### src/rtl/npu_pkg.sv
// -----------------------------------------------------------------------------
// npu_pkg
// Shared types for the NPU element-wise datapath.
//   ewise_op_e    : runtime operation select (ADD/SUB/MAX/MIN), 2-bit encoding
//   ewise_state_e : control FSM states of matrix_elementwise
// -----------------------------------------------------------------------------
package npu_pkg;

    typedef enum logic [1:0] {
        EWISE_ADD = 2'b00,
        EWISE_SUB = 2'b01,
        EWISE_MAX = 2'b10,
        EWISE_MIN = 2'b11
    } ewise_op_e;

    typedef enum logic [1:0] {
        EW_IDLE = 2'b00,
        EW_RUN  = 2'b01,
        EW_DONE = 2'b10
    } ewise_state_e;

endpackage : npu_pkg

### src/rtl/ewise_lane.sv
// -----------------------------------------------------------------------------
// ewise_lane
// One combinational element-wise lane: y = op(a, b).
// Operands are extended to OUT_W+1 bits (sign- or zero-extended by SIGNED) so
// the ADD/SUB result is exact before it is narrowed to OUT_W bits.
// Optional feature macro: MATRIX_EWISE_SAT_EN -- ADD/SUB clamp to the OUT_W
// range instead of wrapping; MAX/MIN are never clamped.
// Ports:
//   i_op : operation select (npu_pkg::ewise_op_e)
//   i_a  : operand A, IN_W bits
//   i_b  : operand B, IN_W bits
//   o_y  : result, OUT_W bits
// -----------------------------------------------------------------------------
module ewise_lane
    import npu_pkg::*;
#(
    parameter int IN_W   = 8,
    parameter int OUT_W  = 16,
    parameter int SIGNED = 0
) (
    input  ewise_op_e         i_op,
    input  logic [IN_W-1:0]   i_a,
    input  logic [IN_W-1:0]   i_b,
    output logic [OUT_W-1:0]  o_y
);

    localparam int EW = OUT_W + 1;

    logic [EW-1:0] w_a_ext;
    logic [EW-1:0] w_b_ext;
    logic [EW-1:0] w_res;
    logic          w_a_gt_b;

    // Operand extension to the exact-result width.
    always_comb begin
        if (SIGNED != 0) begin
            w_a_ext = {{(EW-IN_W){i_a[IN_W-1]}}, i_a};
            w_b_ext = {{(EW-IN_W){i_b[IN_W-1]}}, i_b};
        end else begin
            w_a_ext = {{(EW-IN_W){1'b0}}, i_a};
            w_b_ext = {{(EW-IN_W){1'b0}}, i_b};
        end
    end

    // Magnitude comparison honouring operand signedness.
    always_comb begin
        if (SIGNED != 0) begin
            w_a_gt_b = ($signed(w_a_ext) > $signed(w_b_ext));
        end else begin
            w_a_gt_b = (w_a_ext > w_b_ext);
        end
    end

    // Exact arithmetic / selection in EW bits.
    always_comb begin
        w_res = w_a_ext;
        case (i_op)
            EWISE_ADD: w_res = w_a_ext + w_b_ext;
            EWISE_SUB: w_res = w_a_ext - w_b_ext;
            EWISE_MAX: w_res = w_a_gt_b ? w_a_ext : w_b_ext;
            EWISE_MIN: w_res = w_a_gt_b ? w_b_ext : w_a_ext;
            default:   w_res = w_a_ext;
        endcase
    end

`ifdef MATRIX_EWISE_SAT_EN
    logic [OUT_W-1:0] w_sat;

    // Clamp ADD/SUB results that do not fit in OUT_W bits.
    // Signed: the exact value fits in EW bits, so overflow shows as the top two
    // bits disagreeing; the top bit then gives the direction.
    // Unsigned: a set top bit means above max for ADD, below zero for SUB.
    always_comb begin
        w_sat = w_res[OUT_W-1:0];
        if ((i_op == EWISE_ADD) || (i_op == EWISE_SUB)) begin
            if (SIGNED != 0) begin
                if (w_res[EW-1] != w_res[EW-2]) begin
                    w_sat = w_res[EW-1] ? {1'b1, {(OUT_W-1){1'b0}}}
                                        : {1'b0, {(OUT_W-1){1'b1}}};
                end else begin
                    w_sat = w_res[OUT_W-1:0];
                end
            end else begin
                if (w_res[EW-1]) begin
                    w_sat = (i_op == EWISE_SUB) ? {OUT_W{1'b0}} : {OUT_W{1'b1}};
                end else begin
                    w_sat = w_res[OUT_W-1:0];
                end
            end
        end else begin
            w_sat = w_res[OUT_W-1:0];
        end
    end

    assign o_y = w_sat;
`else
    // Wrap-around build: the extra guard bit is only needed for clamping.
    logic w_unused_msb;
    assign w_unused_msb = w_res[EW-1];
    assign o_y          = w_res[OUT_W-1:0];
`endif

endmodule : ewise_lane

### src/rtl/matrix_elementwise.sv
// -----------------------------------------------------------------------------
// matrix_elementwise
// Element-wise matrix unit: C = op(A, B) over a ROWSxCOLS tile, LANES elements
// per cycle in row-major order (flat index k = i*COLS + j).
// Optional feature macro: MATRIX_EWISE_SAT_EN (saturating ADD/SUB in the lanes).
// Ports:
//   clk   : system clock
//   rst_n : asynchronous active-low reset
//   start : run request, sampled only in IDLE
//   op    : operation (npu_pkg::ewise_op_e), captured with start
//   a, b  : operand tiles, held stable by the source while busy
//   c     : registered result tile
//   busy  : high while beats are being computed
//   done  : one-cycle pulse once all of c is final
// -----------------------------------------------------------------------------
module matrix_elementwise
    import npu_pkg::*;
#(
    parameter int ROWS   = 4,
    parameter int COLS   = 4,
    parameter int IN_W   = 8,
    parameter int OUT_W  = 16,
    parameter int LANES  = 4,
    parameter int SIGNED = 0
) (
    input  logic                                   clk,
    input  logic                                   rst_n,
    input  logic                                   start,
    input  ewise_op_e                              op,
    input  logic [ROWS-1:0][COLS-1:0][IN_W-1:0]    a,
    input  logic [ROWS-1:0][COLS-1:0][IN_W-1:0]    b,
    output logic [ROWS-1:0][COLS-1:0][OUT_W-1:0]   c,
    output logic                                   busy,
    output logic                                   done
);

    localparam int N     = ROWS * COLS;
    localparam int BEATS = N / LANES;
    localparam int CNT_W = (BEATS > 1) ? $clog2(BEATS) : 1;

    if (OUT_W < IN_W) begin : g_chk_out_w
        $error("matrix_elementwise: OUT_W must be >= IN_W");
    end
    if ((N % LANES) != 0) begin : g_chk_lanes
        $error("matrix_elementwise: ROWS*COLS must be a multiple of LANES");
    end

    ewise_state_e            r_state;
    ewise_state_e            w_next_state;
    ewise_op_e               r_op;
    logic [CNT_W-1:0]        r_beat;
    logic [N*OUT_W-1:0]      r_c;
    logic                    r_busy;
    logic                    r_done;
    logic                    w_last_beat;
    logic [N*IN_W-1:0]       w_a_flat;
    logic [N*IN_W-1:0]       w_b_flat;
    logic [LANES*OUT_W-1:0]  w_lane_y;

    // Packed [ROWS][COLS] flattens so element k = i*COLS+j sits at k*IN_W.
    assign w_a_flat    = a;
    assign w_b_flat    = b;
    assign w_last_beat = (r_beat == CNT_W'(BEATS - 1));

    for (genvar l = 0; l < LANES; l++) begin : g_lane
        logic [IN_W-1:0] w_la;
        logic [IN_W-1:0] w_lb;

        assign w_la = w_a_flat[(int'(r_beat) * LANES + l) * IN_W +: IN_W];
        assign w_lb = w_b_flat[(int'(r_beat) * LANES + l) * IN_W +: IN_W];

        ewise_lane #(
            .IN_W   (IN_W),
            .OUT_W  (OUT_W),
            .SIGNED (SIGNED)
        ) u_lane (
            .i_op (r_op),
            .i_a  (w_la),
            .i_b  (w_lb),
            .o_y  (w_lane_y[l*OUT_W +: OUT_W])
        );
    end

    // Next-state logic: IDLE -> RUN on start, RUN -> DONE on the last beat,
    // DONE -> IDLE unconditionally (start is not looked at outside IDLE).
    always_comb begin
        w_next_state = r_state;
        case (r_state)
            EW_IDLE: begin
                if (start) begin
                    w_next_state = EW_RUN;
                end else begin
                    w_next_state = EW_IDLE;
                end
            end
            EW_RUN: begin
                if (w_last_beat) begin
                    w_next_state = EW_DONE;
                end else begin
                    w_next_state = EW_RUN;
                end
            end
            EW_DONE: w_next_state = EW_IDLE;
            default: w_next_state = EW_IDLE;
        endcase
    end

    // State register and registered status outputs decoded from the next state.
    always_ff @(posedge clk or negedge rst_n) begin
        if (!rst_n) begin
            r_state <= EW_IDLE;
            r_busy  <= 1'b0;
            r_done  <= 1'b0;
        end else begin
            r_state <= w_next_state;
            r_busy  <= (w_next_state == EW_RUN);
            r_done  <= (w_next_state == EW_DONE);
        end
    end

    // Op capture and beat counter: cleared by an accepted start, one step per RUN cycle.
    always_ff @(posedge clk or negedge rst_n) begin
        if (!rst_n) begin
            r_op   <= EWISE_ADD;
            r_beat <= {CNT_W{1'b0}};
        end else if ((r_state == EW_IDLE) && start) begin
            r_op   <= op;
            r_beat <= {CNT_W{1'b0}};
        end else if (r_state == EW_RUN) begin
            r_beat <= w_last_beat ? {CNT_W{1'b0}} : (r_beat + CNT_W'(1));
        end
    end

    // Result tile: each RUN cycle overwrites only the LANES elements of the
    // current beat; everything else keeps its previous value.
    always_ff @(posedge clk or negedge rst_n) begin
        if (!rst_n) begin
            r_c <= {(N*OUT_W){1'b0}};
        end else if (r_state == EW_RUN) begin
            r_c[int'(r_beat) * (LANES*OUT_W) +: LANES*OUT_W] <= w_lane_y;
        end
    end

    assign c    = r_c;
    assign busy = r_busy;
    assign done = r_done;

endmodule : matrix_elementwise

### config.mk
export PLATFORM = ihp-sg13g2
export DESIGN_NAME = matrix_elementwise
export DESIGN_NICKNAME = d
export VERILOG_FILES = /design/src/rtl/npu_pkg.sv /design/src/rtl/ewise_lane.sv /design/src/rtl/matrix_elementwise.sv
export SDC_FILE = /design/constraint.sdc
export NUM_CORES = 1
export LEC_CHECK = 0
export ABC_AREA = 1
export ABC_CLOCK_PERIOD_IN_PS = 2750
export BUFFER_PORTS_ARGS = -buffer_cell sg13g2_buf_2
export CAP_MARGIN = 15
export CELL_PAD_IN_SITES_DETAIL_PLACEMENT = 0
export CELL_PAD_IN_SITES_GLOBAL_PLACEMENT = 2
export CORE_ASPECT_RATIO = 0.9
export CORE_MARGIN = 18
export CORE_UTILIZATION = 30
export CTS_BUF_LIST = sg13g2_buf_4
export DETAILED_ROUTE_END_ITERATION = 8
export PLACE_DENSITY_LB_ADDON = 0.2
export SETUP_SLACK_MARGIN = 0.05
export SLEW_MARGIN = 0
export SYNTH_ARGS = -nofsm -noshare
export SYNTH_HDL_FRONTEND = slang
export SYNTH_SLANG_ARGS = --single-unit
### constraint.sdc
create_clock -name clk -period 2.75 [get_ports clk]
set_clock_uncertainty 0.15 [all_clocks]
set_input_delay 0.275 -clock clk [delete_from_list [all_inputs] [get_ports clk]]
set_output_delay 0.275 -clock clk [all_outputs]
set_load 0.05 [all_outputs]
==> results of run 1 <==
## sequential cells by signal, summed over array words and instances, names as in the netlist
name,flops
c,160
r_beat,2
r_op,2
done,1
r_state,1
## cell type report
class                   count  area (um2)
clock inverters             6        32.7
clock buffers              49         711
multi-input cells        1224       11500
flip-flops and latches    166        8140
fillers                  4769       43200
inverters                 123         709
repair buffers            820        7740
## metal layers
metal | routed length [um] | up-vias | global-route usage [%]
Metal5 | 0 | - | 0
Metal4 | 1440 | 0 | 0
Metal3 | 36500 | 225 | 17.8
Metal2 | 37600 | 6118 | 22.8
Metal1 | - | 6938 | -
## path summary, 6_finish.rpt
| check | cells after the start | to | from |
|---|---|---|---|
| max reg2reg | 27 | c[49]$_DFFE_PN0P_ | r_beat[0]$_DFFE_PN0P_ |
| max | 27 | c[49]$_DFFE_PN0P_ | r_beat[0]$_DFFE_PN0P_ |
| min | 5 | r_state[0]$_DFF_PN0_ | start |
| min in group asynchronous | 2 | c[176]$_DFFE_PN0P_ | rst_n |
| max in group asynchronous | 4 | c[95]$_DFFE_PN0P_ | rst_n |
| min reg2reg | 2 | c[183]$_DFFE_PN0P_ | c[183]$_DFFE_PN0P_ |
## cells in the mapped netlist (all sizes together)
cell type and instances:
a221oi 2, o21ai 19, nand3 95, nor2 250
a21o 2, and3 2, nand3b 2, nor2b 84
and2 7, dfrbpq 166, nand2b 62, or2 2
a22oi 98, inv 123, xor2 7, mux2 7
buf 175, nand4 19, xnor2 23, nor4 6
a21oi 105, nand2 354, nor3 78
## logic make-up (layout without fill, tap and decap cells)
family,Yosys count,in the layout,share of synthesized area [%]
xor gates and xnor gates,30,30,1.98
buffers and inverters,298,998,11.4
and+or+nand+nor,961,961,38.0
DFF,166,166,37.1
muxes,7,7,0.579
AOI/OAI and AO/OA,226,226,10.9
## stage by stage
step	hold WS (ns)	cell area, um2
5_1_grt	0.0395	28900
4_1_cts	0.0237	27500
2_1_floorplan	0.161	21900
3_3_place_gp	0.126	26500
3_5_place_dp	0.131	26500
6_report	0.0626	28900
## cells in the final DEF (no fill, tap or decap), types with 23 or more instances in the layout
cell type  count
inv_1        117
nand2_2      107
buf_4         73
nor2_1       193
buf_1        212
buf_2        549
dfrbpq_1     164
buf_8         25
a21oi_2       32
nand2b_1      62
nor3_2        28
nor3_1        50
xnor2_1       23
nand3_1       95
nor2b_1       77
nand2_1      247
a22oi_1       98
nor2_2        57
a21oi_1       73
## critical path, cell delays in order (launching register included)
cell and delay (ns):
dfrbpq_2 0.27, inv_4 0.04, nor2_2 0.09, buf_8 0.11, buf_8 0.08, nand2_2 0.04
nand2_2 0.03, nor2_2 0.07, buf_8 0.09, nor2_2 0.06, nor2b_2 0.13, buf_1 0.09
buf_1 0.06, buf_1 0.07, buf_1 0.08, buf_1 0.07, buf_1 0.06, buf_1 0.06
buf_1 0.06, buf_1 0.06, buf_1 0.06, buf_1 0.07, buf_1 0.06, nor3_1 0.04
nor2_1 0.10, nand2_2 0.13, nor3_2 0.14, nor2b_1 0.05
## timing repair
action / 4_1_cts / 5_1_grt
hold buffers: 6 / 0
setup buffers: 10 / 92
pin swaps: 7 / 73
resized for setup: 9 / 101
endpoints found under the hold margin: 2 / 0
gates cloned: 0 / 0
endpoints found under the setup margin: 110 / 156
==> results by group, run 1 <==
Setup path
  • Flop2flop setup slack: 0.20 ns
  • Worst setup SP type: flop
  • Setup crit end kind: flop
  • Critical Path AT: 2.70 ns
  • Setup Crit Path Kind: reg -> reg
  • Critical Path RT: 2.90 ns
  • Max FO, Critical Path: 7

Clocking
  • Sink Count: 166
  • CTS tree: built
  • Longest Clk Path Bufs: 3
  • CTS buffer count: 49
  • H-tree Lvls: 5
  • CTS clk-pin slew, worst paths: 0.07 ns
  • Clk Latency, worst-skew pair: 0.44 ns
  • Clock root cell: buf_4

GRT
  • Antenna violations before repair: 0
  • First-pass GRT wire length: 106 mm
  • Vias in the first global route: 13.5k
  • Largest net degree at the start of global routing: 17
  • GR Overflow Total: 0
  • Gr usage total: 10.0%

Floorplan
  • Tap cells: 0
  • Die span in x: 321 um
  • Ports: 519
  • Full die area: 0.0939 mm2
  • Die H: 293 um
  • Initial Util: 30.4%
  • FP Rows: 67
  • Core area: 0.0721 mm2

Logic synthesis
  • Dominant cell type by area after synthesis: dfrbpq_1
  • Cell count after synthesis: 1688
  • Synth area leaders: dfrbpq_1, nand2_1, nor2_1, a22oi_1, buf_1
  • Synth top area share: 37.1%
  • Mean post-synth cell area: 13.0 um2
  • Ys Warns: 1
  • Post-synthesis sequential area ratio: 37.1%
  • Yosys cell types: 37
  • Synthesized cell area: 0.0219 mm2
  • Mapped Nets: 1949
  • FF+latch count, synth: 166

STA
  • RSZ-0062 raised after global routing: true
  • Worst slew margin: 84.8%
  • Setup TNS: 0 ns
  • Slew Viols, Final: 0
  • Setup WS post-layout: 0.195 ns
  • Max Fclk: 391 MHz
  • Max-fanout violation count: 1
  • Tcrit/Tclk final: 92.9%
  • Final hold viol count: 0
  • Worst-Margin Slew: 0.380 ns
  • Crit path time final: 2.55 ns
  • Final setup vio count: 0

Placement
  • Port Buf Inserts: 518
  • Pre-CTS setup slack: -0.0238 ns
  • Gpl congestion: 0.578
  • Placed Cells: 2226
  • HPWL after DPL: 62.6 mm

Finish
  • Ant diodes: 0
  • Non-Filler Instances: 2388
  • P&R area growth vs syn: 31.6%
  • Ratio of cells with drive above 1 in the final layout: 37.9%
  • Layout Utilization: 40.0%
  • Nets@finish: 2645

Hold path
  • HP Class: in -> reg

Detailed routing
  • Total length of routed wires: 75.6 mm
  • Drt drc: 0
  • Via count: 13.3k
  • Routed Antenna Nets: 0
  • Number of DRC markers in iteration 0: 738
  • First-pass DRT Iterations: 5
  • Vias per cell: 5.56
  • Drt wl/cell: 31.6 um

Outcome
  • Outcome: complete, but fails checks
  • Violated checks: max-fanout violations

Run
  • MaxCap Viol Count: 0
Power of run 1 is left out: the tool's default activity adds up to more than one toggle a clock period on the data nets, which glitch-free logic cannot reach.
==> run 2: changes to the inputs <==
- ABC_CLOCK_PERIOD_IN_PS: 2750 -> 3300
- clock period: 2.75 -> 3.3 ns (I/O delays scaled with it)
==> results by group, run 2 (synthesis gave the netlist of run 1 again) <==
Outcome
  • Outcome: complete, but fails checks (unchanged)
  • Violated checks: max-fanout violations (unchanged)

Setup path
  • Critical Path RT: 3.44 ns (was 2.90 ns)
  • FF-to-FF path depth: 22 (was 27)
  • Top delay family on crit path: simple AND/OR/NAND/NOR gates (was buffers and inverters)
  • Crit path cell chain: nor2_2 > buf_8 > buf_2 > buf_1 > nand2_1 > nand4_1 > xor2_1 > inv_2 > nand2_2 > nand2_2 > nand2_2 > nand2_1 > nand2_2 > nand2_2 > nand2_2 > nand2_2 > nand3_1 > buf_4 > nand2_2 > nor2b_1 > nor2_2 > a21oi_2
  • Crit-path max cell delay: 0.36 ns (was 0.27 ns)
  • Critical Path AT: 3.14 ns (was 2.70 ns)
  • Reg2reg start: r_beat[0]$_DFFE_PN0P_ (unchanged)
  • Flop2flop setup slack: 0.29 ns (was 0.20 ns)
  • Crit path from: r_beat[0]$_DFFE_PN0P_ (unchanged)
  • Setup crit end kind: flop (unchanged)
  • Worst path depth: 22 (was 27)
  • Max FO, Critical Path: 8 (was 7)
  • Setup Crit Path Kind: reg -> reg (unchanged)
  • R2r endpoint: c[145]$_DFFE_PN0P_ (was c[49]$_DFFE_PN0P_)
  • Most frequent CP cell: nand2_2 (was buf_1)
  • Crit-path slowest cell: nand4_1 (was dfrbpq_2)
  • CP endpoint: c[145]$_DFFE_PN0P_ (was c[49]$_DFFE_PN0P_)
  • Worst setup SP type: flop (unchanged)
  • CP Buf/Inv Count: 5 (was 16)

Floorplan
  • Tap cells: 0 (unchanged)
  • Full die area: 0.0939 mm2 (unchanged)
  • Core area: 0.0721 mm2 (unchanged)
  • Initial Util: 30.4% (unchanged)
  • FP Rows: 67 (unchanged)
  • Die span in x: 321 um (unchanged)
  • Die H: 293 um (unchanged)
  • Ports: 519 (unchanged)

Detailed routing
  • Wl on Metal2: 36.4 mm (was 37.6 mm)
  • Total length of routed wires: 74.1 mm (was 75.6 mm)
  • Number of DRC markers in iteration 0: 617 (was 738)
  • Metal4 Wirelength: 1.28 mm (was 1.44 mm)
  • Highest routed layer: Metal5 (was Metal4)
  • Drt wl/cell: 32.8 um (was 31.6 um)
  • First-pass DRT Iterations: 5 (unchanged)
  • Vias per cell: 5.67 (was 5.56)
  • Metal3 WL post-DR: 36.3 mm (was 36.5 mm)
  • Drt drc: 0 (unchanged)
  • Routed Antenna Nets: 0 (unchanged)
  • Via count: 12.8k (was 13.3k)

Clocking
  • CTS buffer count: 49 (unchanged)
  • Clk Latency, worst-skew pair: 0.43 ns (was 0.44 ns)
  • Clock root cell: buf_4 (unchanged)
  • Sink Count: 166 (unchanged)
  • Longest Clk Path Bufs: 3 (unchanged)
  • CTS clk-pin slew, worst paths: 0.07 ns (about the same)
  • CTS tree: built (unchanged)
  • H-tree Lvls: 5 (unchanged)

STA
  • Tcrit/Tclk final: 91.1% (was 92.9%)
  • Setup TNS: 0 ns (unchanged)
  • Final hold viol count: 0 (unchanged)
  • Slew Viols, Final: 0 (unchanged)
  • RSZ-0062 raised after global routing: true (unchanged)
  • Final setup vio count: 0 (unchanged)
  • Worst-Margin Slew: 0.450 ns (was 0.380 ns)
  • Max-fanout violation count: 1 (unchanged)
  • Crit path time final: 3.01 ns (was 2.55 ns)
  • Worst slew margin: 82.1% (was 84.8%)
  • Max Fclk: 333 MHz (was 391 MHz)

Finish
  • Ant diodes: 0 (unchanged)
  • Ratio of cells with drive above 1 in the final layout: 35.2% (was 37.9%)
  • Fillcell total: 4882 (was 4769)
  • Nets@finish: 2512 (was 2645)
  • Largest register FFs: 160 (unchanged)
  • Most common cell after layout, fill and taps aside: buf_2 (unchanged)
  • P&R area growth vs syn: 23.2% (was 31.6%)
  • Most frequent cells in the layout: buf_2, nand2_1, nor2_1, dfrbpq_1, buf_1 (was buf_2, nand2_1, buf_1, nor2_1, dfrbpq_1)
  • Non-Filler Instances: 2255 (was 2388)

Placement
  • Port Buf Inserts: 518 (unchanged)
  • HPWL after DPL: 63.4 mm (was 62.6 mm)
  • Gpl congestion: 0.582 (was 0.578)
  • Placed Cells: 2181 (was 2226)

GRT
  • Gr usage total: 10.0% (about the same)
  • Vias in the first global route: 13.4k (was 13.5k)
  • GR Overflow Total: 0 (unchanged)
  • Largest net degree at the start of global routing: 17 (unchanged)
  • Antenna violations before repair: 0 (unchanged)
  • First-pass GRT wire length: 105 mm (was 106 mm)

Run
  • MaxCap Viol Count: 0 (unchanged)

Hold path
  • HP Class: in -> reg (unchanged)
-- run 2: how the worst min path moves through the flow --
stage                     slack, ns             endpoint  cells after the start                start
after floorplan                0.16  r_op[0]$_DFFE_PN0P_                      2  r_op[0]$_DFFE_PN0P_
after global placement         0.13   c[119]$_DFFE_PN0P_                      2   c[119]$_DFFE_PN0P_
after detailed placement       0.13   c[247]$_DFFE_PN0P_                      2   c[247]$_DFFE_PN0P_
after CTS                      0.01  r_op[1]$_DFFE_PN0P_                      4                start
after global routing          0.005  r_op[1]$_DFFE_PN0P_                      4                start
final                          0.06  r_op[1]$_DFFE_PN0P_                      4                start
-- run 2: timing repair --
| action | CTS | global route |
|---|---|---|
| setup buffers | 0 | 14 |
| resized for setup | 0 | 14 |
| setup endpoints to repair | 2 | 128 |
| pin swaps | 1 | 12 |
| hold buffers | 5 | 0 |
| hold endpoints to repair | 3 | 0 |
-- run 2: stage by stage --
step | instance area [um2] | worst slack [ns] | hold slack, ns | utilization, %
after floorplan | 21900 | 1.08 | 0.161 | -
after global placement | 26000 | 0.0315 | 0.128 | 36.1
after detailed placement | 26000 | 0.0766 | 0.133 | 36.1
after CTS | 26800 | 0.0511 | 0.0112 | 37.2
after global routing | 27000 | 0.0365 | 0.00470 | 37.5
final | 27000 | 0.293 | 0.0594 | 37.5
-- run 2: metal layers --
layer	global-route usage (%)	vias up
Metal1	-	6672
Metal2	22.7	5953
Metal3	17.8	152
Metal4	0	2
Metal5	0	-
-- run 2: cell type report --
type	count	area, um2	share of cell area [%]
sequential	166	8130	30.1
timing repair buffer	687	6130	22.7
inverter	123	702	2.60
clock buffer	49	711	2.63
clock inverter	6	32.7	0.121
multi-input combinational	1224	11300	41.9
-- run 2: worst register-to-register path: cells and delay by family (launching register included) --
family | cells | stage delay (ns)
xor+xnor | 1 | 0.31
flops | 1 | 0.31
compound gates | 1 | 0.08
buf+inv | 5 | 0.52
simple gates | 15 | 1.50
Power of run 2 is left out for the same reason.
==> run 3: changes to the inputs <==
- SYNTH_HIERARCHICAL: default -> 1
==> results by group, run 3 <==
Setup path
  • Crit-path max cell delay: 0.40 ns (was 0.36 ns)
  • Reg2reg start: r_beat[1]$_DFFE_PN0P_ (was r_beat[0]$_DFFE_PN0P_)
  • Worst setup SP type: flop (unchanged)
  • Most frequent CP cell: nand2_2 (unchanged)
  • Setup crit end kind: flop (unchanged)
  • Crit path cell chain: inv_2 > nand2_2 > buf_1 > buf_1 > nor2b_1 > nor2_1 > nand2_1 > xor2_1 > inv_2 > nand2_2 > nand3_1 > nand3_1 > nand2_2 > nand2_2 > nand2_2 > nor2_1 > nand2b_1 > nand2_1 > nand2_1 (was nor2_2 > buf_8 > buf_2 > buf_1 > nand2_1 > nand4_1 > xor2_1 > inv_2 > nand2_2 > nand2_2 > nand2_2 > nand2_1 > nand2_2 > nand2_2 > nand2_2 > nand2_2 > nand3_1 > buf_4 > nand2_2 > nor2b_1 > nor2_2 > a21oi_2)
  • Setup Crit Path Kind: reg -> reg (unchanged)
  • Crit-path slowest cell: nor2_1 (was nand4_1)
  • Critical Path RT: 3.46 ns (was 3.44 ns)
  • Max FO, Critical Path: 8 (unchanged)
  • Flop2flop setup slack: 0.39 ns (was 0.29 ns)
  • Crit path from: r_beat[1]$_DFFE_PN0P_ (was r_beat[0]$_DFFE_PN0P_)
  • FF-to-FF path depth: 19 (was 22)
  • R2r endpoint: c[136]$_DFFE_PN0P_ (was c[145]$_DFFE_PN0P_)
  • CP endpoint: c[136]$_DFFE_PN0P_ (was c[145]$_DFFE_PN0P_)
  • Critical Path AT: 3.07 ns (was 3.14 ns)

Detailed routing
  • Via count: 16.4k (was 12.8k)
  • Total length of routed wires: 95.4 mm (was 74.1 mm)
  • First-pass DRT Iterations: 5 (unchanged)
  • Drt drc: 0 (unchanged)
  • Vias per cell: 5.44 (was 5.67)
  • Number of DRC markers in iteration 0: 755 (was 617)
  • Metal4 Wirelength: 1.84 mm (was 1.28 mm)
  • Drt wl/cell: 31.6 um (was 32.8 um)
  • Wl on Metal2: 51.2 mm (was 36.4 mm)
  • Metal3 WL post-DR: 42.3 mm (was 36.3 mm)
  • Routed Antenna Nets: 0 (unchanged)

Logic synthesis
  • Ys Warns: 7 (was 1)
  • Synth area leaders: dfrbpq_1, nand2_1, nor2b_1, nor2_1, nand3_1 (was dfrbpq_1, nand2_1, nor2_1, a22oi_1, buf_1)
  • Post-synthesis sequential area ratio: 43.1% (was 37.1%)
  • Mapped Nets: 2576 (was 1949)
  • Count leader, synth: nand2_1 (unchanged)
  • Commonest cells post-synth: nand2_1, dfrbpq_1, nor2_1 (was nand2_1, nor2_1, dfrbpq_1)
  • Synth top area share: 43.1% (was 37.1%)
  • Yosys cell types: 21 (was 37)
  • FF+latch count, synth: 262 (was 166)
  • Cell count after synthesis: 2315 (was 1688)
  • Synthesized cell area: 0.0298 mm2 (was 0.0219 mm2)
  • Dominant cell type by area after synthesis: dfrbpq_1 (unchanged)
  • Synth Flop Type: dfrbpq_1 (unchanged)
  • Mean post-synth cell area: 12.9 um2 (was 13.0 um2)

Hold path
  • HP Class: in -> reg (unchanged)

STA
  • Worst slew margin: 80.1% (was 82.1%)
  • Slew Viols, Final: 0 (unchanged)
  • Crit path time final: 2.91 ns (was 3.01 ns)
  • Setup TNS: 0 ns (unchanged)
  • Tcrit/Tclk final: 88.1% (was 91.1%)
  • RSZ-0062 raised after global routing: false (was true)
  • Max Fclk: 344 MHz (was 333 MHz)
  • Final hold viol count: 0 (unchanged)
  • Worst-Margin Slew: 0.498 ns (was 0.450 ns)
  • Final setup vio count: 0 (unchanged)
  • Max-fanout violation count: 0 (was 1)

Floorplan
  • Ports: 519 (unchanged)
  • Tap cells: 0 (unchanged)
  • Initial Util: 30.4% (about the same)
  • Core area: 0.0978 mm2 (was 0.0721 mm2)
  • Die span in x: 368 um (was 321 um)
  • Die H: 335 um (was 293 um)
  • Full die area: 0.123 mm2 (was 0.0939 mm2)
  • FP Rows: 78 (was 67)

Clocking
  • CTS buffer count: 58 (was 49)
  • Clock root cell: buf_4 (unchanged)
  • Longest Clk Path Bufs: 3 (unchanged)
  • Clk Latency, worst-skew pair: 0.46 ns (was 0.43 ns)
  • Sink Count: 262 (was 166)
  • CTS clk-pin slew, worst paths: 0.05 ns (was 0.07 ns)
  • CTS tree: built (unchanged)
  • H-tree Lvls: 3 (was 5)

Finish
  • Most frequent cells in the layout: nand2_1, buf_2, dfrbpq_1, nor2_1, nor2b_1 (was buf_2, nand2_1, nor2_1, dfrbpq_1, buf_1)
  • Non-Filler Instances: 3020 (was 2255)
  • Nets@finish: 3250 (was 2512)
  • Most common cell after layout, fill and taps aside: nand2_1 (was buf_2)
  • Ratio of cells with drive above 1 in the final layout: 22.8% (was 35.2%)
  • Final instance area: 0.0355 mm2 (was 0.0270 mm2)
  • Ant diodes: 0 (unchanged)
  • P&R area growth vs syn: 19.4% (was 23.2%)
  • Largest register FFs: 256 (was 160)
  • Layout Utilization: 36.3% (was 37.5%)

Placement
  • HPWL after DPL: 80.1 mm (was 63.4 mm)
  • Placed cell areas: 0.0343 mm2 (was 0.0260 mm2)
  • Port Buf Inserts: 518 (unchanged)
  • Gpl congestion: 0.592 (was 0.582)
  • Placed Cells: 2920 (was 2181)

GRT
  • First-pass GRT wire length: 137 mm (was 105 mm)
  • GR Overflow Total: 0 (unchanged)
  • Gr usage total: 9.83% (was 10.0%)
  • Antenna violations before repair: 0 (unchanged)
  • Vias in the first global route: 17.1k (was 13.4k)
  • Largest net degree at the start of global routing: 9 (was 17)

Run
  • MaxCap Viol Count: 0 (unchanged)

Outcome
  • Outcome: finished, final reports clean (was complete, but fails checks)
run 3: cell count changes in the layout (fill, tap and decap cells not counted), sizes merged, moves of 38 or more:
cell,previous run,this run
buf,731,792
dfrbpq,166,262
nand2,354,1039
nand3,95,136
nor3,78,1
a21oi,105,41
nand2b,62,24
nor2b,84,216
inv,129,182
a22oi,98,24
run 3: worst min path at each step:
stage / startpoint / end / cells after the start
after detailed placement: c[215]$_DFFE_PN0P_ / c[215]$_DFFE_PN0P_ / 2
after global routing: start / r_op[1]$_DFFE_PN0P_ / 6
final: start / r_op[1]$_DFFE_PN0P_ / 6
after CTS: start / r_op[1]$_DFFE_PN0P_ / 6
after floorplan: r_beat[0]$_DFFE_PN0P_ / r_beat[0]$_DFFE_PN0P_ / 3
after global placement: c[211]$_DFFE_PN0P_ / c[211]$_DFFE_PN0P_ / 2
run 3: final cells by class:
type	instances	area, um2
multi-input combinational	1779	14300
sequential	262	12800
timing repair buffer	732	6420
fill	6714	62300
clock buffer	65	943
inverter	156	862
clock inverter	26	165
run 3: repair_timing:
item | in CTS | in global routing
setup buffers | 0 | 4
hold buffers | 5 | 0
setup endpoints to repair | 0 | 49
hold endpoints to repair | 5 | 0
resized for setup | 0 | 1
run 3: kinds of logic (layout without fill, tap and decap cells):
| family | after synthesis | count (layout) | share of synthesized area (%) |
|---|---|---|---|
| xor gates and xnor gates | 36 | 36 | 1.76 |
| AOI/OAI and AO/OA | 74 | 74 | 2.40 |
| DFF | 262 | 262 | 43.1 |
| buffers and inverters | 274 | 979 | 8.78 |
| and+or+nand+nor | 1669 | 1669 | 43.9 |
run 3: per-stage QoR:
stage / hold slack [ns] / worst slack [ns]
after floorplan: 0.203 / 1.24
after global placement: 0.127 / 0.337
after detailed placement: 0.128 / 0.296
after CTS: 0.0406 / 0.281
after global routing: 0.0355 / 0.0588
final: 0.0733 / 0.394
run 3: layer usage:
metal   share of wire (%)  vias to the layer above  track usage, %
Metal1                  -                     8619               -
Metal2                 54                     7610            24.3
Metal3                 44                      206            15.8
Metal4                1.9                        0          0.0997
Metal5                  0                        -               0
run 3: critical path: cells and delay by family (launching register included):
family                    cells  cell delay (ns)
buffers and inverters         4             0.48
and+or+nand+nor              14             1.65
xor gates and xnor gates      1             0.25
DFF                           1             0.26
Power of run 3 is left out for the same reason.
